Note: the PDK is modified. The flow below ran on ASAP7 with modified .lib files, in which the cells' delays, pin capacitances and power were randomly rescaled. The results are therefore not those of the original ASAP7. The other PDK files (.lef, .gds, wire RC) are unchanged.

$ cat src/rtl/instr_fmt_pkg.sv
// Shared RV32I format definitions for the instruction encoder and the control decoder.
// imm_src codes match what the decoder produces for each immediate format.
package instr_fmt_pkg;

    typedef enum logic [2:0] {
        IMM_I     = 3'b000,
        IMM_B     = 3'b001,
        IMM_S     = 3'b010,
        IMM_SHAMT = 3'b011,
        IMM_U     = 3'b100,
        IMM_J     = 3'b101,
        IMM_R     = 3'b110
    } imm_src_e;

    localparam logic [6:0] OP_LOAD   = 7'b0000011;
    localparam logic [6:0] OP_IMM    = 7'b0010011;
    localparam logic [6:0] OP_AUIPC  = 7'b0010111;
    localparam logic [6:0] OP_STORE  = 7'b0100011;
    localparam logic [6:0] OP_REG    = 7'b0110011;
    localparam logic [6:0] OP_LUI    = 7'b0110111;
    localparam logic [6:0] OP_BRANCH = 7'b1100011;
    localparam logic [6:0] OP_JALR   = 7'b1100111;
    localparam logic [6:0] OP_JAL    = 7'b1101111;

endpackage

$ cat src/rtl/instr_word_encoder.sv
// Combinational RV32I word builder: packs fields by immediate format and flags
// unusable field sets (reserved format code, odd branch/jump offsets).
module instr_word_encoder
    import instr_fmt_pkg::*;
(
    input  logic [6:0]  i_opcode,
    input  logic [2:0]  i_funct3,
    input  logic [6:0]  i_funct7,
    input  logic [4:0]  i_rd,
    input  logic [4:0]  i_rs1,
    input  logic [4:0]  i_rs2,
    input  logic [31:0] i_imm,
    input  logic [2:0]  i_imm_src,
    output logic [31:0] o_word,
    output logic        o_illegal
);

    always_comb begin
        o_word    = 32'h0;
        o_illegal = 1'b0;
        case (i_imm_src)
            IMM_I: begin
                o_word = {i_imm[11:0], i_rs1, i_funct3, i_rd, i_opcode};
            end
            IMM_B: begin
                o_word    = {i_imm[12], i_imm[10:5], i_rs2, i_rs1, i_funct3,
                             i_imm[4:1], i_imm[11], i_opcode};
                o_illegal = i_imm[0];
            end
            IMM_S: begin
                o_word = {i_imm[11:5], i_rs2, i_rs1, i_funct3, i_imm[4:0], i_opcode};
            end
            IMM_SHAMT: begin
                o_word = {i_funct7, i_imm[4:0], i_rs1, i_funct3, i_rd, i_opcode};
            end
            IMM_U: begin
                o_word = {i_imm[31:12], i_rd, i_opcode};
            end
            IMM_J: begin
                o_word    = {i_imm[20], i_imm[10:1], i_imm[11], i_imm[19:12], i_rd, i_opcode};
                o_illegal = i_imm[0];
            end
            IMM_R: begin
                o_word = {i_funct7, i_rs2, i_rs1, i_funct3, i_rd, i_opcode};
            end
            default: begin
                o_illegal = 1'b1;
            end
        endcase
    end

endmodule

$ cat src/rtl/instr_encode_loader.sv
// Program loader: accepts field sets over valid/ready, encodes them and writes
// the words sequentially into instruction memory from BASE_ADDR.
module instr_encode_loader
    import instr_fmt_pkg::*;
#(
    parameter int unsigned ADDR_W    = 10,
    parameter int unsigned DEPTH     = 1024,
    parameter int unsigned BASE_ADDR = 0
) (
    input  logic              i_clk,
    input  logic              i_reset,
    input  logic              i_start,
    input  logic              i_finish,
    input  logic              i_in_valid,
    output logic              o_in_ready,
    input  logic [6:0]        i_opcode,
    input  logic [2:0]        i_funct3,
    input  logic [6:0]        i_funct7,
    input  logic [4:0]        i_rd,
    input  logic [4:0]        i_rs1,
    input  logic [4:0]        i_rs2,
    input  logic [31:0]       i_imm,
    input  logic [2:0]        i_imm_src,
    output logic              o_imem_we,
    output logic [ADDR_W-1:0] o_imem_addr,
    output logic [31:0]       o_imem_wdata,
    output logic              o_busy,
    output logic              o_done,
    output logic              o_full,
    output logic              o_err,
    output logic [ADDR_W:0]   o_word_count
);

    typedef enum logic [1:0] {
        StIdle,
        StLoad,
        StDone
    } state_e;

    localparam logic [ADDR_W:0]   DepthCnt = DEPTH[ADDR_W:0];
    localparam logic [ADDR_W-1:0] BasePtr  = BASE_ADDR[ADDR_W-1:0];

    state_e            r_state;
    logic [ADDR_W-1:0] r_ptr;
    logic [ADDR_W:0]   r_count;
    logic              r_full;
    logic              r_err;
    logic              r_we;
    logic [ADDR_W-1:0] r_addr;
    logic [31:0]       r_wdata;

    logic [31:0] w_word;
    logic        w_illegal;
    logic        w_ready;
    logic        w_accept;

    instr_word_encoder u_encoder (
        .i_opcode  (i_opcode),
        .i_funct3  (i_funct3),
        .i_funct7  (i_funct7),
        .i_rd      (i_rd),
        .i_rs1     (i_rs1),
        .i_rs2     (i_rs2),
        .i_imm     (i_imm),
        .i_imm_src (i_imm_src),
        .o_word    (w_word),
        .o_illegal (w_illegal)
    );

    assign w_ready  = (r_state == StLoad) && !r_full;
    assign w_accept = i_in_valid && w_ready;

    always_ff @(posedge i_clk or posedge i_reset) begin
        if (i_reset) begin
            r_state <= StIdle;
            r_ptr   <= BasePtr;
            r_count <= '0;
            r_full  <= 1'b0;
            r_err   <= 1'b0;
            r_we    <= 1'b0;
            r_addr  <= '0;
            r_wdata <= 32'h0;
        end else begin
            r_we <= 1'b0;
            case (r_state)
                StIdle: begin
                    if (i_start) begin
                        r_state <= StLoad;
                        r_ptr   <= BasePtr;
                        r_count <= '0;
                        r_full  <= 1'b0;
                        r_err   <= 1'b0;
                    end
                end
                StLoad: begin
                    // An illegal set still completes the handshake; it is only dropped.
                    if (w_accept) begin
                        if (w_illegal) begin
                            r_err <= 1'b1;
                        end else begin
                            r_we    <= 1'b1;
                            r_addr  <= r_ptr;
                            r_wdata <= w_word;
                            r_ptr   <= r_ptr + 1'b1;
                            r_count <= r_count + 1'b1;
                            r_full  <= ((r_count + 1'b1) == DepthCnt);
                        end
                    end
                    if (i_finish) begin
                        r_state <= StDone;
                    end
                end
                StDone: begin
                    r_state <= StIdle;
                end
                default: begin
                    r_state <= StIdle;
                end
            endcase
        end
    end

    assign o_in_ready   = w_ready;
    assign o_imem_we    = r_we;
    assign o_imem_addr  = r_addr;
    assign o_imem_wdata = r_wdata;
    assign o_busy       = (r_state != StIdle);
    assign o_done       = (r_state == StDone);
    assign o_full       = r_full;
    assign o_err        = r_err;
    assign o_word_count = r_count;

endmodule

$ cat config.mk
export PLATFORM = asap7
export DESIGN_NAME = instr_encode_loader
export DESIGN_NICKNAME = d
export VERILOG_FILES = /design/src/rtl/instr_fmt_pkg.sv /design/src/rtl/instr_word_encoder.sv /design/src/rtl/instr_encode_loader.sv
export SDC_FILE = /design/constraint.sdc
export NUM_CORES = 1
export LEC_CHECK = 0
export BC_NLDM_LIB_FILES = /design/modified/asap7sc7p5t_AO_RVT_FF_nldm_211120.lib /design/modified/asap7sc7p5t_INVBUF_RVT_FF_nldm_220122.lib /design/modified/asap7sc7p5t_OA_RVT_FF_nldm_211120.lib /design/modified/asap7sc7p5t_SIMPLE_RVT_FF_nldm_211120.lib /design/modified/asap7sc7p5t_SEQ_RVT_FF_nldm_220123.lib
export BUFFER_PORTS_ARGS = -buffer_cell BUFx2_ASAP7_75t_R
export CAP_MARGIN = 15
export CELL_PAD_IN_SITES_DETAIL_PLACEMENT = 0
export CELL_PAD_IN_SITES_GLOBAL_PLACEMENT = 1
export CORE_MARGIN = 0.5
export CORE_UTILIZATION = 41
export CORNER = BC
export DETAILED_ROUTE_END_ITERATION = 7
export PLACE_DENSITY = 0.77
export SLEW_MARGIN = 0
export SYNTH_ARGS = -nofsm -noshare
export SYNTH_HDL_FRONTEND = slang
export SYNTH_SLANG_ARGS = --single-unit
export TNS_END_PERCENT = 5
$ cat constraint.sdc
# times in ps, capacitances in fF
create_clock -name i_clk -period 230 [get_ports i_clk]
set_input_delay 57.5 -clock i_clk [delete_from_list [all_inputs] [get_ports i_clk]]
set_output_delay 57.5 -clock i_clk [all_outputs]
set_load 1 [all_outputs]
$ cat asap7_excerpts/config.mk
# From asap7/config.mk (excerpt)
# A value set with ?= is a default, which the design's own settings replace.
export DONT_USE_CELLS          = *x1p*_ASAP7* *xp*_ASAP7*
export DONT_USE_CELLS          += SDF* ICG*
export MIN_ROUTING_LAYER       ?= M2
export MIN_CLK_ROUTING_LAYER   ?= M4
export MAX_ROUTING_LAYER       ?= M7
$ cat asap7_excerpts/tech.lef
# From asap7/lef/asap7_tech_1x_201209.lef (excerpt)
LAYER M1
  TYPE ROUTING ;
  DIRECTION VERTICAL ;
  PITCH 0.036 ;
  WIDTH 0.018 ;
END M1
LAYER M2
  TYPE ROUTING ;
  DIRECTION HORIZONTAL ;
  WIDTH 0.018 ;
  PITCH 0.045 0.036 ;
END M2
LAYER M3
  TYPE ROUTING ;
  DIRECTION VERTICAL ;
  PITCH 0.036 ;
  WIDTH 0.018 ;
END M3
LAYER M4
  TYPE ROUTING ;
  DIRECTION HORIZONTAL ;
  PITCH 0.048 ;
  WIDTH 0.024 ;
END M4
LAYER M5
  TYPE ROUTING ;
  DIRECTION VERTICAL ;
  PITCH 0.048 ;
  WIDTH 0.024 ;
END M5
LAYER M6
  TYPE ROUTING ;
  DIRECTION HORIZONTAL ;
  PITCH 0.064 ;
  WIDTH 0.032 ;
END M6
LAYER M7
  TYPE ROUTING ;
  DIRECTION VERTICAL ;
  PITCH 0.064 ;
  WIDTH 0.032 ;
  TYPE ROUTING ;
  DIRECTION VERTICAL ;
END M7
# From asap7/lef/asap7sc7p5t_28_R_1x_220121a.lef (excerpt)
SITE asap7sc7p5t
  CLASS CORE ;
  SIZE 0.054 BY 0.270 ;
END asap7sc7p5t
$ cat asap7_excerpts/setRC.tcl
# From asap7/setRC.tcl (excerpt)
# kohm/um and fF/um, for estimates until the routed wires are extracted.
set_layer_rc -layer M2 -resistance 4.62311E-02 -capacitance 1.84542E-01
set_layer_rc -layer M3 -resistance 3.63251E-02 -capacitance 1.53955E-01
set_layer_rc -layer M4 -resistance 2.03083E-02 -capacitance 1.89434E-01
set_layer_rc -layer M5 -resistance 1.93005E-02 -capacitance 1.71593E-01
set_layer_rc -layer M6 -resistance 1.18619E-02 -capacitance 1.76146E-01
set_layer_rc -layer M7 -resistance 1.25311E-02 -capacitance 1.47030E-01
set_wire_rc -signal -resistance 3.23151E-02 -capacitance 1.73323E-01
set_wire_rc -clock -resistance 5.13971E-02 -capacitance 1.44549E-01
$ cat asap7_excerpts/modified/cells.lib
/* modified .lib: these are not the original PDK's values */
/* An excerpt, not the whole library; the values are the modified ones that the flow read. Cells:
   for some kinds of gate, the type with the most instances after synthesis of the first run. Some
   cells of the worst setup path after synthesis of the first run are included. Delay tables are
   given for some arcs of that path, cut to the rows and columns near its slews and loads. Of an
   arc's conditions, only those that set its delay on the path are kept. Further tables are
   examples, with their first few index points only. Units and nominal conditions, the same in each
   file, are given once. Other cells, attributes and tables are omitted. */
/* /design/modified/asap7sc7p5t_AO_RVT_FF_nldm_211120.lib (modified) */
library (asap7sc7p5t_AO_RVT_FF_nldm_211120) {
  delay_model : table_lookup;
  capacitive_load_unit (1,ff);
  leakage_power_unit : "1pW";
  time_unit : "1ps";
  voltage_unit : "1V";
  nom_voltage : 0.77;
  lu_table_template (delay_template_7x7_x1) {
    variable_1 : input_net_transition;
    variable_2 : total_output_net_capacitance;
  }
  cell (AO21x2_ASAP7_75t_R) {
    area : 0.10206;
    pin (Y) {
      direction : output;
      function : "(A1 * A2) + (B)";
      max_capacitance : 92.16;
      timing () {
        related_pin : "B";
        timing_sense : positive_unate;
        timing_type : combinational;
        when : "(!A1 * A2)";
        cell_fall (delay_template_7x7_x1) {
          index_1 ("5, 10, 20");
          index_2 ("2.88, 5.76");
          values ( \
            "24.1745, 29.0057", \
            "25.5032, 30.3304", \
            "28.1149, 32.9314" \
          );
        }
      }
    }
    pin (A1) {
      direction : input;
      capacitance : 0.749758;
    }
    pin (A2) {
      direction : input;
      capacitance : 0.769025;
    }
    pin (B) {
      direction : input;
      capacitance : 0.769331;
    }
  }
  cell (AO221x1_ASAP7_75t_R) {
    area : 0.1458;
    leakage_power () {
      value : 56.6729;
    }
    pin (Y) {
      direction : output;
      function : "(A1 * A2) + (B1 * B2) + (C)";
      max_capacitance : 46.08;
    }
    pin (A1) {
      direction : input;
      capacitance : 0.634522;
    }
    pin (A2) {
      direction : input;
      capacitance : 0.593157;
    }
    pin (B1) {
      direction : input;
      capacitance : 0.690226;
    }
    pin (B2) {
      direction : input;
      capacitance : 0.650479;
    }
    pin (C) {
      direction : input;
      capacitance : 0.646639;
    }
  }
}
/* /design/modified/asap7sc7p5t_INVBUF_RVT_FF_nldm_220122.lib (modified) */
library (asap7sc7p5t_INVBUF_RVT_FF_nldm_211120) {
  lu_table_template (delay_template_7x7_x1) {
    variable_1 : input_net_transition;
    variable_2 : total_output_net_capacitance;
  }
  power_lut_template (power_template_7x7_x1) {
    variable_1 : input_transition_time;
    variable_2 : total_output_net_capacitance;
  }
  cell (BUFx2_ASAP7_75t_R) {
    area : 0.0729;
    leakage_power () {
      value : 73.062;
    }
    pin (Y) {
      direction : output;
      function : "A";
      max_capacitance : 92.16;
    }
    pin (A) {
      direction : input;
      capacitance : 0.507797;
    }
  }
  cell (BUFx6f_ASAP7_75t_R) {
    area : 0.1458;
    pin (Y) {
      direction : output;
      function : "A";
      max_capacitance : 184.32;
      timing () {
        related_pin : "A";
        timing_sense : positive_unate;
        timing_type : combinational;
        cell_fall (delay_template_7x7_x1) {
          index_1 ("5, 10, 20");
          index_2 ("5.76, 11.52");
          values ( \
            "13.5589, 16.3544", \
            "15.2838, 18.0999", \
            "18.4464, 21.2109" \
          );
        }
      }
    }
    pin (A) {
      direction : input;
      capacitance : 1.17318;
    }
  }
  cell (INVx1_ASAP7_75t_R) {
    area : 0.04374;
    leakage_power () {
      value : 28.3761;
    }
    pin (Y) {
      direction : output;
      function : "!A";
      max_capacitance : 46.08;
      timing () {
        related_pin : "A";
        timing_sense : negative_unate;
        timing_type : combinational;
        cell_rise (delay_template_7x7_x1) {
          index_1 ("5, 10, 20");
          index_2 ("0.72, 1.44, 2.88");
          values ( \
            "4.94214, 6.82132, 10.5011", \
            "6.34855, 8.42151, 12.0847", \
            "8.33889, 11.0924, 15.4313" \
          );
        }
      }
      internal_power () {
        related_pin : "A";
        rise_power (power_template_7x7_x1) {
          index_1 ("5, 10, 20");
          index_2 ("0.72, 1.44");
          values ( \
            "0.165481, 0.17043", \
            "0.15933, 0.162308", \
            "0.161478, 0.162642" \
          );
        }
      }
    }
    pin (A) {
      direction : input;
      capacitance : 0.827296;
    }
  }
}
/* /design/modified/asap7sc7p5t_OA_RVT_FF_nldm_211120.lib (modified) */
library (asap7sc7p5t_OA_RVT_FF_nldm_211120) {
  lu_table_template (delay_template_7x7_x1) {
    variable_1 : input_net_transition;
    variable_2 : total_output_net_capacitance;
  }
  power_lut_template (power_template_7x7_x1) {
    variable_1 : input_transition_time;
    variable_2 : total_output_net_capacitance;
  }
  cell (OA21x2_ASAP7_75t_R) {
    area : 0.10206;
    leakage_power () {
      value : 81.6912;
    }
    pin (Y) {
      direction : output;
      function : "(A1 * B) + (A2 * B)";
      max_capacitance : 92.16;
      internal_power () {
        related_pin : "B";
        when : "(!A1 * A2)";
        rise_power (power_template_7x7_x1) {
          index_1 ("5, 10, 20");
          index_2 ("1.44, 2.88");
          values ( \
            "0.203412, 0.212825", \
            "0.197885, 0.206673", \
            "0.193429, 0.199718" \
          );
        }
      }
    }
    pin (A1) {
      direction : input;
      capacitance : 0.661642;
    }
    pin (A2) {
      direction : input;
      capacitance : 0.693884;
    }
    pin (B) {
      direction : input;
      capacitance : 0.680863;
    }
  }
  cell (OAI21x1_ASAP7_75t_R) {
    area : 0.11664;
    pin (Y) {
      direction : output;
      function : "(!A1 * !A2) + (!B)";
      max_capacitance : 46.08;
      timing () {
        related_pin : "B";
        timing_sense : negative_unate;
        timing_type : combinational;
        when : "(!A1 * A2)";
        cell_rise (delay_template_7x7_x1) {
          index_1 ("10, 20, 40");
          index_2 ("0.72, 1.44");
          values ( \
            "6.4051, 7.85603", \
            "8.33522, 10.3087", \
            "10.9552, 13.6389" \
          );
        }
      }
    }
    pin (A1) {
      direction : input;
      capacitance : 1.32595;
    }
    pin (A2) {
      direction : input;
      capacitance : 1.15444;
    }
    pin (B) {
      direction : input;
      capacitance : 1.47541;
    }
  }
}
/* /design/modified/asap7sc7p5t_SIMPLE_RVT_FF_nldm_211120.lib (modified) */
library (asap7sc7p5t_SIMPLE_RVT_FF_nldm_250407) {
  lu_table_template (delay_template_7x7) {
    variable_1 : input_net_transition;
    variable_2 : total_output_net_capacitance;
  }
  cell (AND2x2_ASAP7_75t_R) {
    area : 0.08748;
    cell_leakage_power : 56.6615;
    leakage_power () {
      value : 56.6615;
    }
    pin (Y) {
      direction : output;
      function : "(A * B)";
      max_capacitance : 92.16;
      timing () {
        related_pin : "A";
        timing_sense : positive_unate;
        timing_type : combinational;
        cell_fall (delay_template_7x7) {
          index_1 ("5, 10, 20");
          index_2 ("1.44, 2.88");
          values ( \
            "11.6832, 13.4656", \
            "13.0269, 14.8094", \
            "15.6544, 17.4377" \
          );
        }
      }
    }
    pin (A) {
      direction : input;
      capacitance : 0.508974;
    }
    pin (B) {
      direction : input;
      capacitance : 0.51931;
    }
  }
  cell (NAND2x1_ASAP7_75t_R) {
    area : 0.08748;
    cell_leakage_power : 38.7021;
    leakage_power () {
      value : 38.7021;
    }
    pin (Y) {
      direction : output;
      function : "(!A) + (!B)";
      max_capacitance : 46.08;
      timing () {
        related_pin : "A";
        timing_sense : negative_unate;
        timing_type : combinational;
        cell_rise (delay_template_7x7) {
          index_1 ("5, 10, 20");
          index_2 ("0.72, 1.44");
          values ( \
            "6.9019, 8.68391", \
            "8.36064, 10.1533", \
            "10.9419, 13.0749" \
          );
        }
      }
    }
    pin (A) {
      direction : input;
      capacitance : 0.981872;
    }
    pin (B) {
      direction : input;
      capacitance : 0.9833;
    }
  }
  cell (NOR2x1_ASAP7_75t_R) {
    area : 0.08748;
    cell_leakage_power : 19.2666;
    leakage_power () {
      value : 19.2666;
    }
    pin (Y) {
      direction : output;
      function : "(!A * !B)";
      max_capacitance : 46.08;
      timing () {
        related_pin : "A";
        timing_sense : negative_unate;
        timing_type : combinational;
        cell_rise (delay_template_7x7) {
          index_1 ("5, 10");
          index_2 ("0.72, 1.44");
          values ( \
            "8.71783, 11.145", \
            "10.2837, 12.7884" \
          );
        }
      }
    }
    pin (A) {
      direction : input;
      capacitance : 1.24196;
    }
    pin (B) {
      direction : input;
      capacitance : 1.25878;
    }
  }
  cell (OR3x1_ASAP7_75t_R) {
    area : 0.08748;
    cell_leakage_power : 35.6753;
    leakage_power () {
      value : 35.6753;
    }
    pin (Y) {
      direction : output;
      function : "(A) + (B) + (C)";
      max_capacitance : 46.08;
    }
    pin (A) {
      direction : input;
      capacitance : 0.679843;
    }
    pin (B) {
      direction : input;
      capacitance : 0.637714;
    }
    pin (C) {
      direction : input;
      capacitance : 0.672119;
    }
  }
  cell (OR3x2_ASAP7_75t_R) {
    area : 0.10206;
    pin (Y) {
      direction : output;
      function : "(A) + (B) + (C)";
      max_capacitance : 92.16;
      timing () {
        related_pin : "B";
        timing_sense : positive_unate;
        timing_type : combinational;
        cell_fall (delay_template_7x7) {
          index_1 ("5, 10");
          index_2 ("1.44, 2.88, 5.76");
          values ( \
            "28.6828, 32.192, 37.8518", \
            "29.958, 33.4622, 39.1284" \
          );
        }
      }
    }
    pin (A) {
      direction : input;
      capacitance : 0.680754;
    }
    pin (B) {
      direction : input;
      capacitance : 0.637659;
    }
    pin (C) {
      direction : input;
      capacitance : 0.669144;
    }
  }
  cell (TIEHIx1_ASAP7_75t_R) {
    area : 0.04374;
    cell_leakage_power : 0.492962;
    leakage_power () {
      value : 0.492962;
    }
    pin (H) {
      direction : output;
      function : "1";
    }
  }
  cell (XNOR2x2_ASAP7_75t_R) {
    area : 0.16038;
    cell_leakage_power : 120.405;
    leakage_power () {
      value : 120.405;
    }
    pin (Y) {
      direction : output;
      function : "(A * B) + (!A * !B)";
      max_capacitance : 92.16;
      timing () {
        related_pin : "A";
        timing_sense : non_unate;
        timing_type : combinational;
        cell_rise (delay_template_7x7) {
          index_1 ("5, 10");
          index_2 ("1.44, 2.88, 5.76");
          values ( \
            "19.9059, 22.0826, 25.9906", \
            "21.0151, 23.197, 27.101" \
          );
        }
      }
    }
    pin (A) {
      direction : input;
      capacitance : 1.46102;
    }
    pin (B) {
      direction : input;
      capacitance : 1.36936;
    }
  }
}
/* /design/modified/asap7sc7p5t_SEQ_RVT_FF_nldm_220123.lib (modified) */
library (asap7sc7p5t_SEQ_RVT_FF_nldm_220123) {
  lu_table_template (delay_template_7x7) {
    variable_1 : input_net_transition;
    variable_2 : total_output_net_capacitance;
  }
  power_lut_template (passive_power_template_7x1) {
    variable_1 : input_transition_time;
  }
  cell (DFFASRHQNx1_ASAP7_75t_R) {
    area : 0.37908;
    leakage_power () {
      value : 87.7087;
    }
    pin (QN) {
      direction : output;
      function : "IQN";
      max_capacitance : 46.08;
      timing () {
        related_pin : "CLK";
        timing_sense : non_unate;
        timing_type : rising_edge;
        cell_rise (delay_template_7x7) {
          index_1 ("5, 10, 20");
          index_2 ("0.72, 1.44, 2.88");
          values ( \
            "35.8356, 39.2615, 44.9162", \
            "37.3052, 40.741, 46.3984", \
            "39.9318, 43.3679, 49.0249" \
          );
        }
      }
    }
    pin (CLK) {
      direction : input;
      capacitance : 0.623908;
      internal_power () {
        when : "(!D * !RESETN * !SETN * !QN)";
        rise_power (passive_power_template_7x1) {
          index_1 ("5, 10, 20");
          values ( \
            "0.311085, 0.306584, 0.302224" \
          );
        }
      }
    }
    pin (D) {
      direction : input;
      capacitance : 0.773052;
    }
    pin (RESETN) {
      direction : input;
      capacitance : 0.995607;
    }
    pin (SETN) {
      direction : input;
      capacitance : 1.44393;
    }
    ff (IQN,IQNN) {
      clear : "!SETN";
      clocked_on : "CLK";
      next_state : "!D";
      preset : "!RESETN";
    }
  }
}
# results with the modified .lib
# Yosys cells after proc, flatten, opt, wreduce, memory -nomap -nowiden
# Cells that the tools add are included.
# classes
n_mul	0
n_mux	23
n_shift	0
n_reduce_logical	13
order_cmp	0
eq_ne	14
n_addsub	2
bitwise	1
div	0
# ops
op	n
one-hot mux 32 bit (7 select lines)	1
two-way mux 11 bit	3
two-way mux 10 bit	3
one-hot mux 11 bit (2 select lines)	1
one-hot mux 10 bit (2 select lines)	1
adder 11 x 1 -> 11 bit, second input constant	1
== test 11 bit, second input constant	1
adder 10 x 1 -> 10 bit, second input constant	1
== test 3 bit, second input constant	3
two-way mux 1 bit	8
!= test 2 bit, second input constant	4
AND reduction 4 bit	2
== test 3 x 2 -> 1 bit, second input constant	2
one-hot mux 1 bit (2 select lines)	3
OR reduction 5 bit	1
two-way mux 2 bit	2
one-hot mux 2 bit (2 select lines)	1
nonzero test 2 bit	2
== test 3 x 1 -> 1 bit, second input constant	1
zero test 3 bit	1
AND reduction 3 bit	1
== test 2 x 1 -> 1 bit, second input constant	1
== test 2 bit, second input constant	1
logical AND 1 bit	2
other kinds (6)	6
# word_totals
latch_bits	0
mem_bits_rw	0
input_bits	72
regBits	68
memories	0
rom_bits	0

# Depth between registers and ports, before layout
# Gate-level depths: netlist of the first run.
# depth
ltp_word	6
depth_mapped	8
ltp_nobuf	6

# Cells and area by module
# A second synthesis of the first run with hierarchy kept.
# hier_totals
cells_unflattened	445
hier_area_um2	60.522
# modules_own_cells
mod	seq_area_each_um2	instances	area_each_um2	cells_each
instr_encode_loader	25.777	1	47.764	327
instr_word_encoder	0.000	1	12.758	118

# Least setup slack after synthesis of the first run
# No wires, ideal clock.
# synth_timing
path_kind	input-to-reg
start	in i_imm_src[1]
end	reg r_full (netlist: o_full)
arrival_ps	202.0
setup_ps	15.1
required_time_ps	214.9
path_buffers	2
cell_stages	7
slack_ps	12.9
cell_sequence	BUFx6f -> AND2x2 -> AO21x2 -> AO21x2 -> BUFx6f -> OR3x2 -> OAI21x1
# synth_via
elab_chain_len	5
# synth_lines
item	line	source
start: declaration	instr_encode_loader.sv:23	input logic [2:0] i_imm_src,
== test 3 x 2 -> 1 bit, or another cell as far along	instr_word_encoder.sv:21	case (i_imm_src)
OR reduction 5 bit (no line) / OR reduction 2 bit (equally long branches)	-	
one-hot mux 1 bit (2 select lines) *	instr_word_encoder.sv:21	
!= test 2 bit (no line) *	-	
AND reduction 4 bit (no line) *	-	
end signal: assignment	instr_encode_loader.sv:106	r_full <= ((r_count + 1'b1) == DepthCnt);
end: declaration	instr_encode_loader.sv:46	logic r_full;
# Every way passes the cells marked *; elsewhere a longest branch is shown, timed or not.
# A chain may end at the register's enable or synchronous reset.

# Worst setup path after layout of the first run
# layout_timing
start	reg r_state[1]
end	out o_done
# layout_via
elab_chain_len	1
# layout_lines
item	line	source
start: declaration	instr_encode_loader.sv:43	state_e r_state;
start signal: assignment	instr_encode_loader.sv:75	r_state <= StIdle;
start signal: assignment	instr_encode_loader.sv:88	r_state <= StLoad;
start signal: assignment	instr_encode_loader.sv:110	r_state <= StDone;
== test 2 bit	instr_encode_loader.sv:128	assign o_done = (r_state == StDone);
end: declaration	instr_encode_loader.sv:28	output logic o_done,
# No other way between the ends.

# Use of the excerpt's cells after synthesis of the first run
# synth_cell_usage
cell	n	total_area_um2
INVx1	80	3.499
DFFASRHQNx1	68	25.777
OA21x2	49	5.001
NAND2x1	30	2.624
AO221x1	24	3.499
AND2x2	17	1.487
OR3x1	15	1.312
BUFx2	14	1.021
OAI21x1	11	1.283
NOR2x1	7	0.612
BUFx6f	6	0.875
AO21x2	2	0.204
XNOR2x2	1	0.160
OR3x2	1	0.102
TIEHIx1	1	0.044
other types (19)	88	9.521
all cells	414	57.022

# Cell delays on the worst setup path before layout of the first run
# No wires, ideal clock.
# synth_path_start
path_kind	input-to-reg
port_arrival_ps	57.5
# synth_arcs
cell	arc	edge_in_out	input_transition_ps	fanout	output_load_fF	cell_delay_ps	t_out_ps
BUFx6f	A -> Y	fall -> fall	0.0	10	8.69	13.2	70.7
AND2x2	A -> Y	fall -> fall	11.0	1	0.77	12.5	83.2
AO21x2	B -> Y	fall -> fall	4.5	6	5.58	28.6	111.8
AO21x2	A2 -> Y	fall -> fall	21.1	4	4.55	30.6	142.4
BUFx6f	A -> Y	fall -> fall	18.3	10	6.45	18.2	160.7
OR3x2	B -> Y	fall -> fall	9.4	2	2.95	33.4	194.1
OAI21x1	B -> Y	fall -> rise	16.9	1	0.77	7.9	202.0
# synth_path_end
arrival_ps	202.0
required_time_ps	214.9
slack_ps	12.9

# results with the modified .lib
==> run_results.csv, run 1 <==
group,metric,value,unit
setup_path,timing.rr.end,"o_full",
yosys,postSynthAreaPerCell,0.138,um2
setup_path,critPathArrivalTime,161,ps
floorplanning,effective_utilization_at_floorplan,41.9,%
detailed_routing,drt_iter0_markers,115,
hold_path,capture_endpoint_of_the_worst_hold_path,"r_state[1]",
final_layout,postLayoutCoreUtil,54.7,%
setup_path,timing.critical_path.buf_inv,3,
setup_path,timing.reg2reg.setup_slack,16,ps
setup_path,crit_path_start_kind,"flip-flop",
sta,post-route-period-util,95.1,%
final_layout,most-common-layout-cells,"BUFx2_ASAP7_75t_R, INVx1_ASAP7_75t_R, DFFASRHQNx1_ASAP7_75t_R, TIEHIx1_ASAP7_75t_R, OA21x2_ASAP7_75t_R",
sta,setup_tns,0,ps
sta,drv_slew,0,
detailed_routing,finalWirelength,1220,um
clock_tree,cts_made_buffers,9,
clock_tree,clk_path_buf_depth,2,
setup_path,cp_cell_sequence,"INVx1, BUFx3, AND2x2, BUFx2",
floorplanning,fp.dieArea,164,um2
setup_path,worst-path-max-fanout,7,
sta,tightestPinTransition,105,ps
pwr,power_density_over_the_cells,28700,nW/um2
final_layout,drive_gt1_share,43.4,%
pwr,finalPower,2.13,mW
detailed_routing,dr.pass1.iters,4,
floorplanning,die_y,12.8,um
floorplanning,core_footprint,136,um2
floorplanning,placement_rows,43,
global_route,remaining_global_route_overflow,0,
yosys,synth_cell_types,34,
hold_path,worst_hold_path.num_cells,2,
setup_path,max_stage_delay,55,ps
placement,gp_congestion,0.543,
setup_path,setup.worst_path.class,"reg -> out",
yosys,yosys_warnings,1,
sta,timing.max_slew.rel_slack,67.3,%
sta,max_freq,4.57,GHz
final_layout,final_common_cell,"BUFx2_ASAP7_75t_R",
floorplanning,io-pin-count,131,
setup_path,critPathSlowestCell,"DFFASRHQNx1_ASAP7_75t_R",
placement,preCtsSetupSlack,7.23,ps
clock_tree,root_buffer,"BUFx4_ASAP7_75t_R",
clock_tree,hold_buffers,0,
clock_tree,worst_setup_hold_path_clk_slew,18,ps
final_layout,antenna-diode-count,0,
detailed_routing,routed_via_density,6.38,
sta,timing.final.ws_setup,11.2,ps
hold_path,min-delay-start,"i_finish",
clock_tree,tritoncts,"done",
placement,port_buffers,130,
clock_tree,ctsResizeCount,0,
hold_path,hp-class,"in -> reg",
placement,detailedPlacementHpwl,956,um
clock_tree,cts_num_sinks,68,
floorplanning,chipWidth,12.8,um
final_layout,syn2layout_area_growth,30.5,%
final_layout,layout.nets,699,
global_route,grt_pass1_vias,4365,
detailed_routing,ant_nets,0,
yosys,synth.top_cell.area_share,45.2,%
sta,final.min_clock_period,219,ps
yosys,ys_seq_elements,68,
yosys,synthesis.area,57.0,um2
yosys,netlist_instances,414,
setup_path,reg2reg_from,"o_word_count[6]",
sta,endpoints_failing_setup,0,
global_route,grt_start_max_net_pins,26,
detailed_routing,drc,0,
setup_path,critical_path.startpoint,"r_state[1]",
yosys,synth.largest_area_cell,"DFFASRHQNx1_ASAP7_75t_R",
yosys,synth-seq-area-share,45.2,%
clock_tree,clk_latency,48,ps
global_route,grt_pass1_wl,1980,um
yosys,synth_top_cells_by_area,"DFFASRHQNx1_ASAP7_75t_R, OA21x2_ASAP7_75t_R, AO221x1_ASAP7_75t_R",
sta,grt_setup_unrepaired,"no",
clock_tree,htree_levels,3,
sta,finalHoldViolCount,0,
global_route,track_usage,9.46,%
sta,clock_skew,2.85,ps
flow_run,max_cap_viols,0,
run_status,run_status,"completed",
detailed_routing,drt-wirelength-per-cell,1.70,um
pwr,ir_drop,8.71,mV
detailed_routing,vias,4580,
setup_path,worst_ep_required_time,173,ps
clock_tree,post_cts.repair.setup_buffers,2,
setup_path,critical_path.endpoint_type,"output port",
setup_path,cp_top_family,"flip-flops",
pwr,p_leak,24.2,nW
setup_path,rr_worst_depth,5,
## layer usage
| layer | GRT usage [%] | wire [um] |
|---|---|---|
| M7 | 0 | 0 |
| M2 | 21.9 | 475 |
| M4 | 2.35 | 101 |
| M5 | 5.09 | 87 |
| M6 | 0 | 0 |
| M3 | 17.5 | 558 |
## metrics by stage
| stage | hold slack [ps] | area (um2) | instances |
|---|---|---|---|
| 6_report | 18.8 | 74.4 | 718 |
| 5_1_grt | 15.3 | 74.4 | 718 |
| 4_1_cts | 16.6 | 74.4 | 718 |
| 3_5_place_dp | 39.3 | 72.4 | 700 |
| 3_3_place_gp | 39.2 | 72.4 | 700 |
| 2_1_floorplan | 38.1 | 60.0 | 481 |
## cell usage after synthesis
cell type	count
INVx1_ASAP7_75t_R	80
BUFx6f_ASAP7_75t_R	6
BUFx4f_ASAP7_75t_R	1
AO22x1_ASAP7_75t_R	8
AND2x2_ASAP7_75t_R	17
AND4x1_ASAP7_75t_R	1
NAND2x1_ASAP7_75t_R	30
OA211x2_ASAP7_75t_R	13
TIEHIx1_ASAP7_75t_R	1
OR4x1_ASAP7_75t_R	4
BUFx2_ASAP7_75t_R	14
OR5x1_ASAP7_75t_R	3
XNOR2x2_ASAP7_75t_R	1
INVx2_ASAP7_75t_R	1
NOR2x1_ASAP7_75t_R	7
AOI211x1_ASAP7_75t_R	1
OR3x2_ASAP7_75t_R	1
AO32x1_ASAP7_75t_R	2
OR2x2_ASAP7_75t_R	6
AO21x2_ASAP7_75t_R	2
AND3x1_ASAP7_75t_R	14
OAI21x1_ASAP7_75t_R	11
AOI21x1_ASAP7_75t_R	3
XOR2x2_ASAP7_75t_R	1
AO221x1_ASAP7_75t_R	24
AND5x1_ASAP7_75t_R	1
OR3x1_ASAP7_75t_R	15
AO211x2_ASAP7_75t_R	1
AO21x1_ASAP7_75t_R	19
AND3x2_ASAP7_75t_R	1
BUFx3_ASAP7_75t_R	5
OA21x2_ASAP7_75t_R	49
AO31x2_ASAP7_75t_R	3
DFFASRHQNx1_ASAP7_75t_R	68
## power breakdown
group,internal [mW],switching (mW),total (mW)
combinational,0.576,0.489,1.06
clock,0.194,0.186,0.380
sequential,0.605,0.0849,0.690
## cell type report
class                      instances  area [um2]
inverter                          81        3.57
tap                               86        2.51
clock inverter                     4       0.277
sequential                        68        25.8
timing repair buffer             161        12.6
fill                             757        61.6
clock buffer                      12        1.50
multi-input combinational        238        25.2
tie                               68        2.97
## kinds of logic (layout without fill, tap and decap cells)
logic type / after synthesis / in the layout / synth area share, %
AND/OR/NAND/NOR: 100 / 100 / 15.7
AO/OA/AOI/OAI: 136 / 136 / 27.9
XOR/XNOR: 2 / 2 / 0.563
other: 1 / 68 / 0.0767
flip-flops: 68 / 68 / 45.2
buffers and inverters: 107 / 258 / 10.5
## worst max-delay path by stage
stage | end | slack [ps] | depth (start not counted)
floorplan | o_full | 13 | 7
global placement | o_imem_addr[7] | 9 | 7
detailed placement | o_imem_addr[7] | 7 | 7
CTS | o_done | 10 | 4
global route | o_done | 4 | 4
finish | o_done | 11 | 4
## sequential cells by signal (all words and copies together) (netlist names)
register	count
r_ptr	10
r_state	2
o_full	1
o_word_count	11
o_imem_we	1
o_err	1
o_imem_addr	10
o_imem_wdata	32
(Power assumes the default switching activity.)
==> run 2: changes to the inputs <==
CORE_UTILIZATION = 42   (was 41)
PLACE_DENSITY = 0.78   (was 0.77)
SYNTH_HIERARCHICAL = 1   (was unset)
SYNTH_MINIMUM_KEEP_SIZE = 0   (was unset)
# results with the modified .lib
==> run 2 against run 1 <==
Worst hold slack gained 2.9 ps. Via count grew 5.1%. Critical path depth is the same. Setup slack lost 3.9 ps. Clock skew grew 0.62 ps. Register-to-register slack lost 3 ps. Critical endpoint is now o_in_ready. Area after synthesis grew 6.1%. Combinational power shrank 14%. Sequential power shrank 4.1%. Largest power group unchanged.
==> run_results.csv, run 2 <==
group,metric,value,unit
floorplanning,effective_utilization_at_floorplan,42.7,%
yosys,synth_top_cells_by_area,"DFFASRHQNx1_ASAP7_75t_R, OA21x2_ASAP7_75t_R, OR2x2_ASAP7_75t_R",
clock_tree,post_cts.repair.setup_buffers,0,
clock_tree,htree_levels,3,
setup_path,timing.reg2reg.setup_slack,13,ps
sta,timing.max_slew.rel_slack,76.2,%
detailed_routing,dr.pass1.iters,3,
pwr,p_leak,27.5,nW
detailed_routing,ant_nets,0,
yosys,yosys.area_share.simple,20.9,%
clock_tree,cts_made_buffers,9,
clock_tree,hold_buffers,0,
final_layout,final_common_cell,"BUFx2_ASAP7_75t_R",
global_route,grt_use_m3,20.4,%
run_status,run_status,"completed",
yosys,synth.largest_area_cell,"DFFASRHQNx1_ASAP7_75t_R",
global_route,globalRoutem2Util,21.2,%
detailed_routing,drc,0,
floorplanning,io-pin-count,131,
global_route,track_usage,9.84,%
placement,preCtsSetupSlack,-31.5,ps
placement,port_buffers,130,
placement,gp_congestion,0.537,
sta,tightestPinTransition,76.2,ps
placement,detailedPlacementHpwl,1000,um
clock_tree,worst_setup_hold_path_clk_slew,17,ps
sta,setup_tns,0,ps
yosys,most_frequently_used_cell_type_in_the_post_synthesis_netlist,"DFFASRHQNx1_ASAP7_75t_R",
detailed_routing,drt_iter0_markers,107,
detailed_routing,finalWirelength,1290,um
clock_tree,clk_latency,48,ps
final_layout,largest_register_ffs,32,
clock_tree,tritoncts,"done",
global_route,grt_pass1_vias,4855,
sta,drv_slew,0,
floorplanning,placement_rows,44,
clock_tree,cts_num_sinks,68,
detailed_routing,routed_via_density,6.39,
yosys,netlist_instances,445,
final_layout,syn2layout_area_growth,28.9,%
yosys,ys_seq_elements,68,
setup_path,critPathArrivalTime,165,ps
flow_run,max_cap_viols,0,
sta,timing.final.ws_setup,7.34,ps
clock_tree,root_buffer,"BUFx4_ASAP7_75t_R",
setup_path,worst_ep_required_time,173,ps
pwr,ir_drop,5.39,mV
yosys,postSynth.topFlopCell,"DFFASRHQNx1_ASAP7_75t_R",
yosys,synth_cell_types,37,
final_layout,layout.nets,735,
final_layout,most-common-layout-cells,"BUFx2_ASAP7_75t_R, DFFASRHQNx1_ASAP7_75t_R, TIEHIx1_ASAP7_75t_R",
yosys,yosys.area_share.adder,0,%
clock_tree,clk_path_buf_depth,2,
floorplanning,die_y,13.0,um
hold_path,hp-class,"in -> reg",
final_layout,drive_gt1_share,52.9,%
sta,grt_setup_unrepaired,"no",
yosys,yosys_warnings,33,
sta,finalHoldViolCount,0,
setup_path,critical_path.endpoint_type,"output port",
floorplanning,core_footprint,142,um2
yosys,synthArstFlopShare,100,%
global_route,grt_start_max_net_pins,40,
global_route,global_route.peak_usage_layer,"M2",
yosys,synth-compound-area-share,25.3,%
sta,final.min_clock_period,223,ps
yosys,postSynthAreaPerCell,0.136,um2
setup_path,setup.worst_path.class,"reg -> out",
floorplanning,chipWidth,13.0,um
global_route,remaining_global_route_overflow,0,
yosys,synth-seq-area-share,42.6,%
yosys,synth-xor-area-share,1.32,%
yosys,synth.top_cell.area_share,42.6,%
sta,clock_skew,3.47,ps
sta,max_freq,4.49,GHz
pwr,power_density_over_the_cells,24300,nW/um2
yosys,most_used_standard_cells_in_the_synthesized_netlist,"DFFASRHQNx1_ASAP7_75t_R, INVx1_ASAP7_75t_R, OA21x2_ASAP7_75t_R",
yosys,synthesis.area,60.5,um2
floorplanning,fp.dieArea,169,um2
final_layout,antenna-diode-count,0,
detailed_routing,drt-wirelength-per-cell,1.71,um
sta,post-route-period-util,96.8,%
detailed_routing,vias,4815,
clock_tree,ctsResizeCount,0,
global_route,m4_usage,2.51,%
setup_path,crit_path_start_kind,"flip-flop",
yosys,combinational_family_with_the_most_area_after_synthesis,"compound AO/OA/AOI/OAI gates",
global_route,grt_pass1_wl,2110,um
sta,endpoints_failing_setup,0,
setup_path,worst-path-max-fanout,8,
run 2: cell count changes in the layout (fill, tap and decap cells not counted), sizes merged, moves of 9 or more:
cell	delta
OR2	+42
AO221	-14
AO32	+14
INV	-14
AND2	+13
NAND2	-10
OA22	+9
OR3	-9
run 2: worst paths after layout:
path	startpoint	end	cells after the start
max in group asynchronous	i_reset	r_state[1]	3
min in group asynchronous	i_reset	o_imem_wdata[5]	3
max reg2reg	r_ptr[3]	r_ptr[9]	5
max	r_state[0]	o_in_ready	4
min	i_finish	r_state[1]	2
min reg2reg	o_imem_addr[3]	o_imem_addr[3]	2
run 2: report_power, final:
group	switching (mW)	leakage, nW	total [mW]	internal, mW
clock network	0.173	0.934	0.330	0.158
registers	0.0663	3.58	0.662	0.595
logic	0.402	23.0	0.907	0.504
run 2: area by class of cell:
| type | count | area (um2) |
|---|---|---|
| clock buffers | 11 | 1.27 |
| clock inverters | 3 | 0.175 |
| fillers | 811 | 63.7 |
| inverters | 68 | 3.06 |
| multi-input cells | 279 | 28.9 |
| flip-flops and latches | 68 | 25.8 |
| well taps | 88 | 2.57 |
| tie cells | 68 | 2.97 |
| repair buffers | 169 | 13.3 |
run 2: kinds of logic (layout without fill, tap and decap cells):
| kind of cell | after synthesis | in the layout |
|---|---|---|
| xor+xnor | 5 | 5 |
| flops | 68 | 68 |
| compound gates | 136 | 136 |
| other cells | 1 | 68 |
| simple gates | 138 | 138 |
| buf+inv | 97 | 251 |
run 2: critical path: stages (launching register included):
cell and delay (ps):
DFFASRHQNx1_ASAP7_75t_R 46, BUFx3_ASAP7_75t_R 23, INVx1_ASAP7_75t_R 17, AND3x1_ASAP7_75t_R 17, BUFx2_ASAP7_75t_R 14
run 2: stage by stage:
step	area, um2	hold slack (ps)	total power [mW]	util, %	cells
final	78.0	21.7	1.90	55.0	754
after global routing	78.0	17.9	1.97	55.0	754
after CTS	78.0	19.4	1.91	55.0	754
after detailed placement	76.6	49.0	1.58	54.0	740
after global placement	76.6	48.5	1.58	54.0	740
after floorplan	64.0	46.8	1.29	-	512
run 2: per-layer routing:
metal / vias up / wire (um)
M1: 1867 / -
M5: 0 / 58
M6: 0 / 0
M2: 2579 / 480
M3: 275 / 656
M7: - / 0
M4: 94 / 94
==> run 3: changes to the inputs <==
CORE_MARGIN = unset   (was 0.5)
# results with the modified .lib
==> run 3 against run 2 <==
Clock skew fell by 0.21 ps. Register-to-register slack barely moved. Critical path depth did not move. Global-route usage fell by 1.1 points. Clock power rose by 5%. Flip-flop and latch count did not move. Routed wire length rose by 6.8%. Fmax rose by 0.62%.
==> run_results.csv, run 3 (same netlist as run 2, synthesis figures left out) <==
group,metric,value,unit
final_layout,syn2layout_area_growth,29.7,%
global_route,grt_pass1_vias,4700,
floorplanning,core_footprint,142,um2
hold_path,hp-class,"in -> reg",
sta,hold_ws,19.0,ps
setup_path,setup.worst_path.class,"reg -> out",
global_route,track_usage,8.76,%
placement,port_buffers,130,
clock_tree,htree_levels,3,
floorplanning,die_y,14.0,um
sta,max_freq,4.52,GHz
clock_tree,tritoncts,"done",
run_status,run_status,"completed",
final_layout,filler_cell_count,802,
sta,grt_setup_unrepaired,"no",
final_layout,drive_gt1_share,53.1,%
sta,finalHoldViolCount,0,
clock_tree,root_buffer,"BUFx4_ASAP7_75t_R",
sta,timing.final.ws_setup,8.71,ps
clock_tree,post_cts.repair.setup_buffers,0,
sta,final.min_clock_period,221,ps
detailed_routing,drc,0,
sta,drv_slew,0,
global_route,remaining_global_route_overflow,0,
detailed_routing,vias,4832,
pwr,p_int,1.27,mW
clock_tree,hold_buffers,0,
detailed_routing,routed_via_density,6.37,
final_layout,finalInstanceArea,78.5,um2
pwr,p_sw,0.660,mW
final_layout,most-common-layout-cells,"BUFx2_ASAP7_75t_R, DFFASRHQNx1_ASAP7_75t_R, TIEHIx1_ASAP7_75t_R",
flow_run,max_cap_viols,0,
final_layout,final_common_cell,"BUFx2_ASAP7_75t_R",
sta,endpoints_failing_setup,0,
final_layout,ff_latch_area,25.8,um2
clock_tree,worst_setup_hold_path_clk_slew,18,ps
pwr,power_density_over_the_cells,24600,nW/um2
sta,tightestPinTransition,75.0,ps
final_layout,instances_no_fill,758,
setup_path,crit_path_start_kind,"flip-flop",
final_layout,layout.nets,737,
detailed_routing,dr.pass1.iters,4,
floorplanning,chipWidth,14.0,um
placement,place_area,76.9,um2
sta,post-route-period-util,96.2,%
placement,gp_congestion,0.547,
floorplanning,fp.dieArea,196,um2
pwr,p_clk_share,18.0,%
detailed_routing,finalWirelength,1380,um
floorplanning,io-pin-count,131,
clock_tree,clk_path_buf_depth,2,
final_layout,antenna-diode-count,0,
sta,timing.max_slew.rel_slack,76.6,%
detailed_routing,drt-wirelength-per-cell,1.82,um
pwr,finalPower,1.93,mW
setup_path,critPathArrivalTime,164,ps
pwr,p_leak,27.8,nW
pwr,ir_drop,4.95,mV
clock_tree,cts_num_sinks,68,
detailed_routing,ant_nets,0,
clock_tree,cts_made_buffers,9,
sta,clock_skew,3.26,ps
placement,preCtsSetupSlack,-36.6,ps
global_route,grt_pass1_wl,2190,um
setup_path,critical_path.endpoint_type,"output port",
floorplanning,effective_utilization_at_floorplan,42.7,%
final_layout,largest_register_ffs,32,
placement,dp.cells,742,
detailed_routing,drt_iter0_markers,100,
clock_tree,ctsResizeCount,0,
global_route,grt_start_max_net_pins,38,
floorplanning,placement_rows,44,
placement,detailedPlacementHpwl,1080,um
pwr,power.switching_fraction,34.2,%
clock_tree,clk_latency,48,ps
final_layout,multi_input_comb_area,28.9,um2
setup_path,worst_ep_required_time,173,ps
pwr,share_comb_of_total_power,47.8,%
setup_path,worst-path-max-fanout,8,
pwr,power_frac_seq,34.2,%
run 3: worst max-delay path: stages (launching register included):
cell	delay, ps
DFFASRHQNx1_ASAP7_75t_R	46
BUFx3_ASAP7_75t_R	23
INVx1_ASAP7_75t_R	16
AND3x1_ASAP7_75t_R	16
BUFx2_ASAP7_75t_R	14
run 3: layer usage:
| metal | GRT usage [%] | vias up | wire length, um |
|---|---|---|---|
| M7 | 0 | - | 0 |
| M2 | 19.4 | 2591 | 522 |
| M6 | 0 | 0 | 0 |
| M3 | 16.6 | 291 | 632 |
| M1 | - | 1873 | - |
| M5 | 3.78 | 0 | 75 |
| M4 | 3.46 | 77 | 146 |
run 3: power groups by stage:
stage | registers [mW] | clock network [mW] | logic, mW
floorplan | 0.678 | 0 | 0.609
global placement | 0.671 | 0 | 0.920
detailed placement | 0.672 | 0 | 0.927
CTS | 0.660 | 0.354 | 0.930
global route | 0.666 | 0.366 | 0.970
finish | 0.659 | 0.348 | 0.922
run 3: cell type report:
class	count	area share [%]
Clock inverter	5	0.409
Multi-Input combinational cell	279	36.8
Tie cell	68	3.79
Inverter	68	3.90
Sequential cell	68	32.9
Timing Repair Buffer	171	17.3
Clock buffer	11	1.62
Tap cell	88	3.27
run 3: path summary, 6_finish.rpt:
kind	from	end	slack (ps)	cells after the start
worst max-delay path	r_state[0]	o_in_ready	9	4
worst max register to register	r_ptr[3]	r_ptr[9]	12	5
worst min-delay path	i_finish	r_state[1]	19	2
min in group asynchronous	i_reset	o_imem_wdata[2]	20	2
worst min register to register	o_imem_addr[9]	o_imem_addr[9]	49	2
max in group asynchronous	i_reset	o_word_count[1]	147	3
run 3: stage by stage:
| step | TNS, ps | util, % |
|---|---|---|
| finish | 0 | 55.3 |
| floorplan | -2155 | - |
| detailed placement | -1210 | 54.2 |
| CTS | 0 | 55.3 |
| global placement | -1195 | 54.2 |
| global route | 0 | 55.3 |
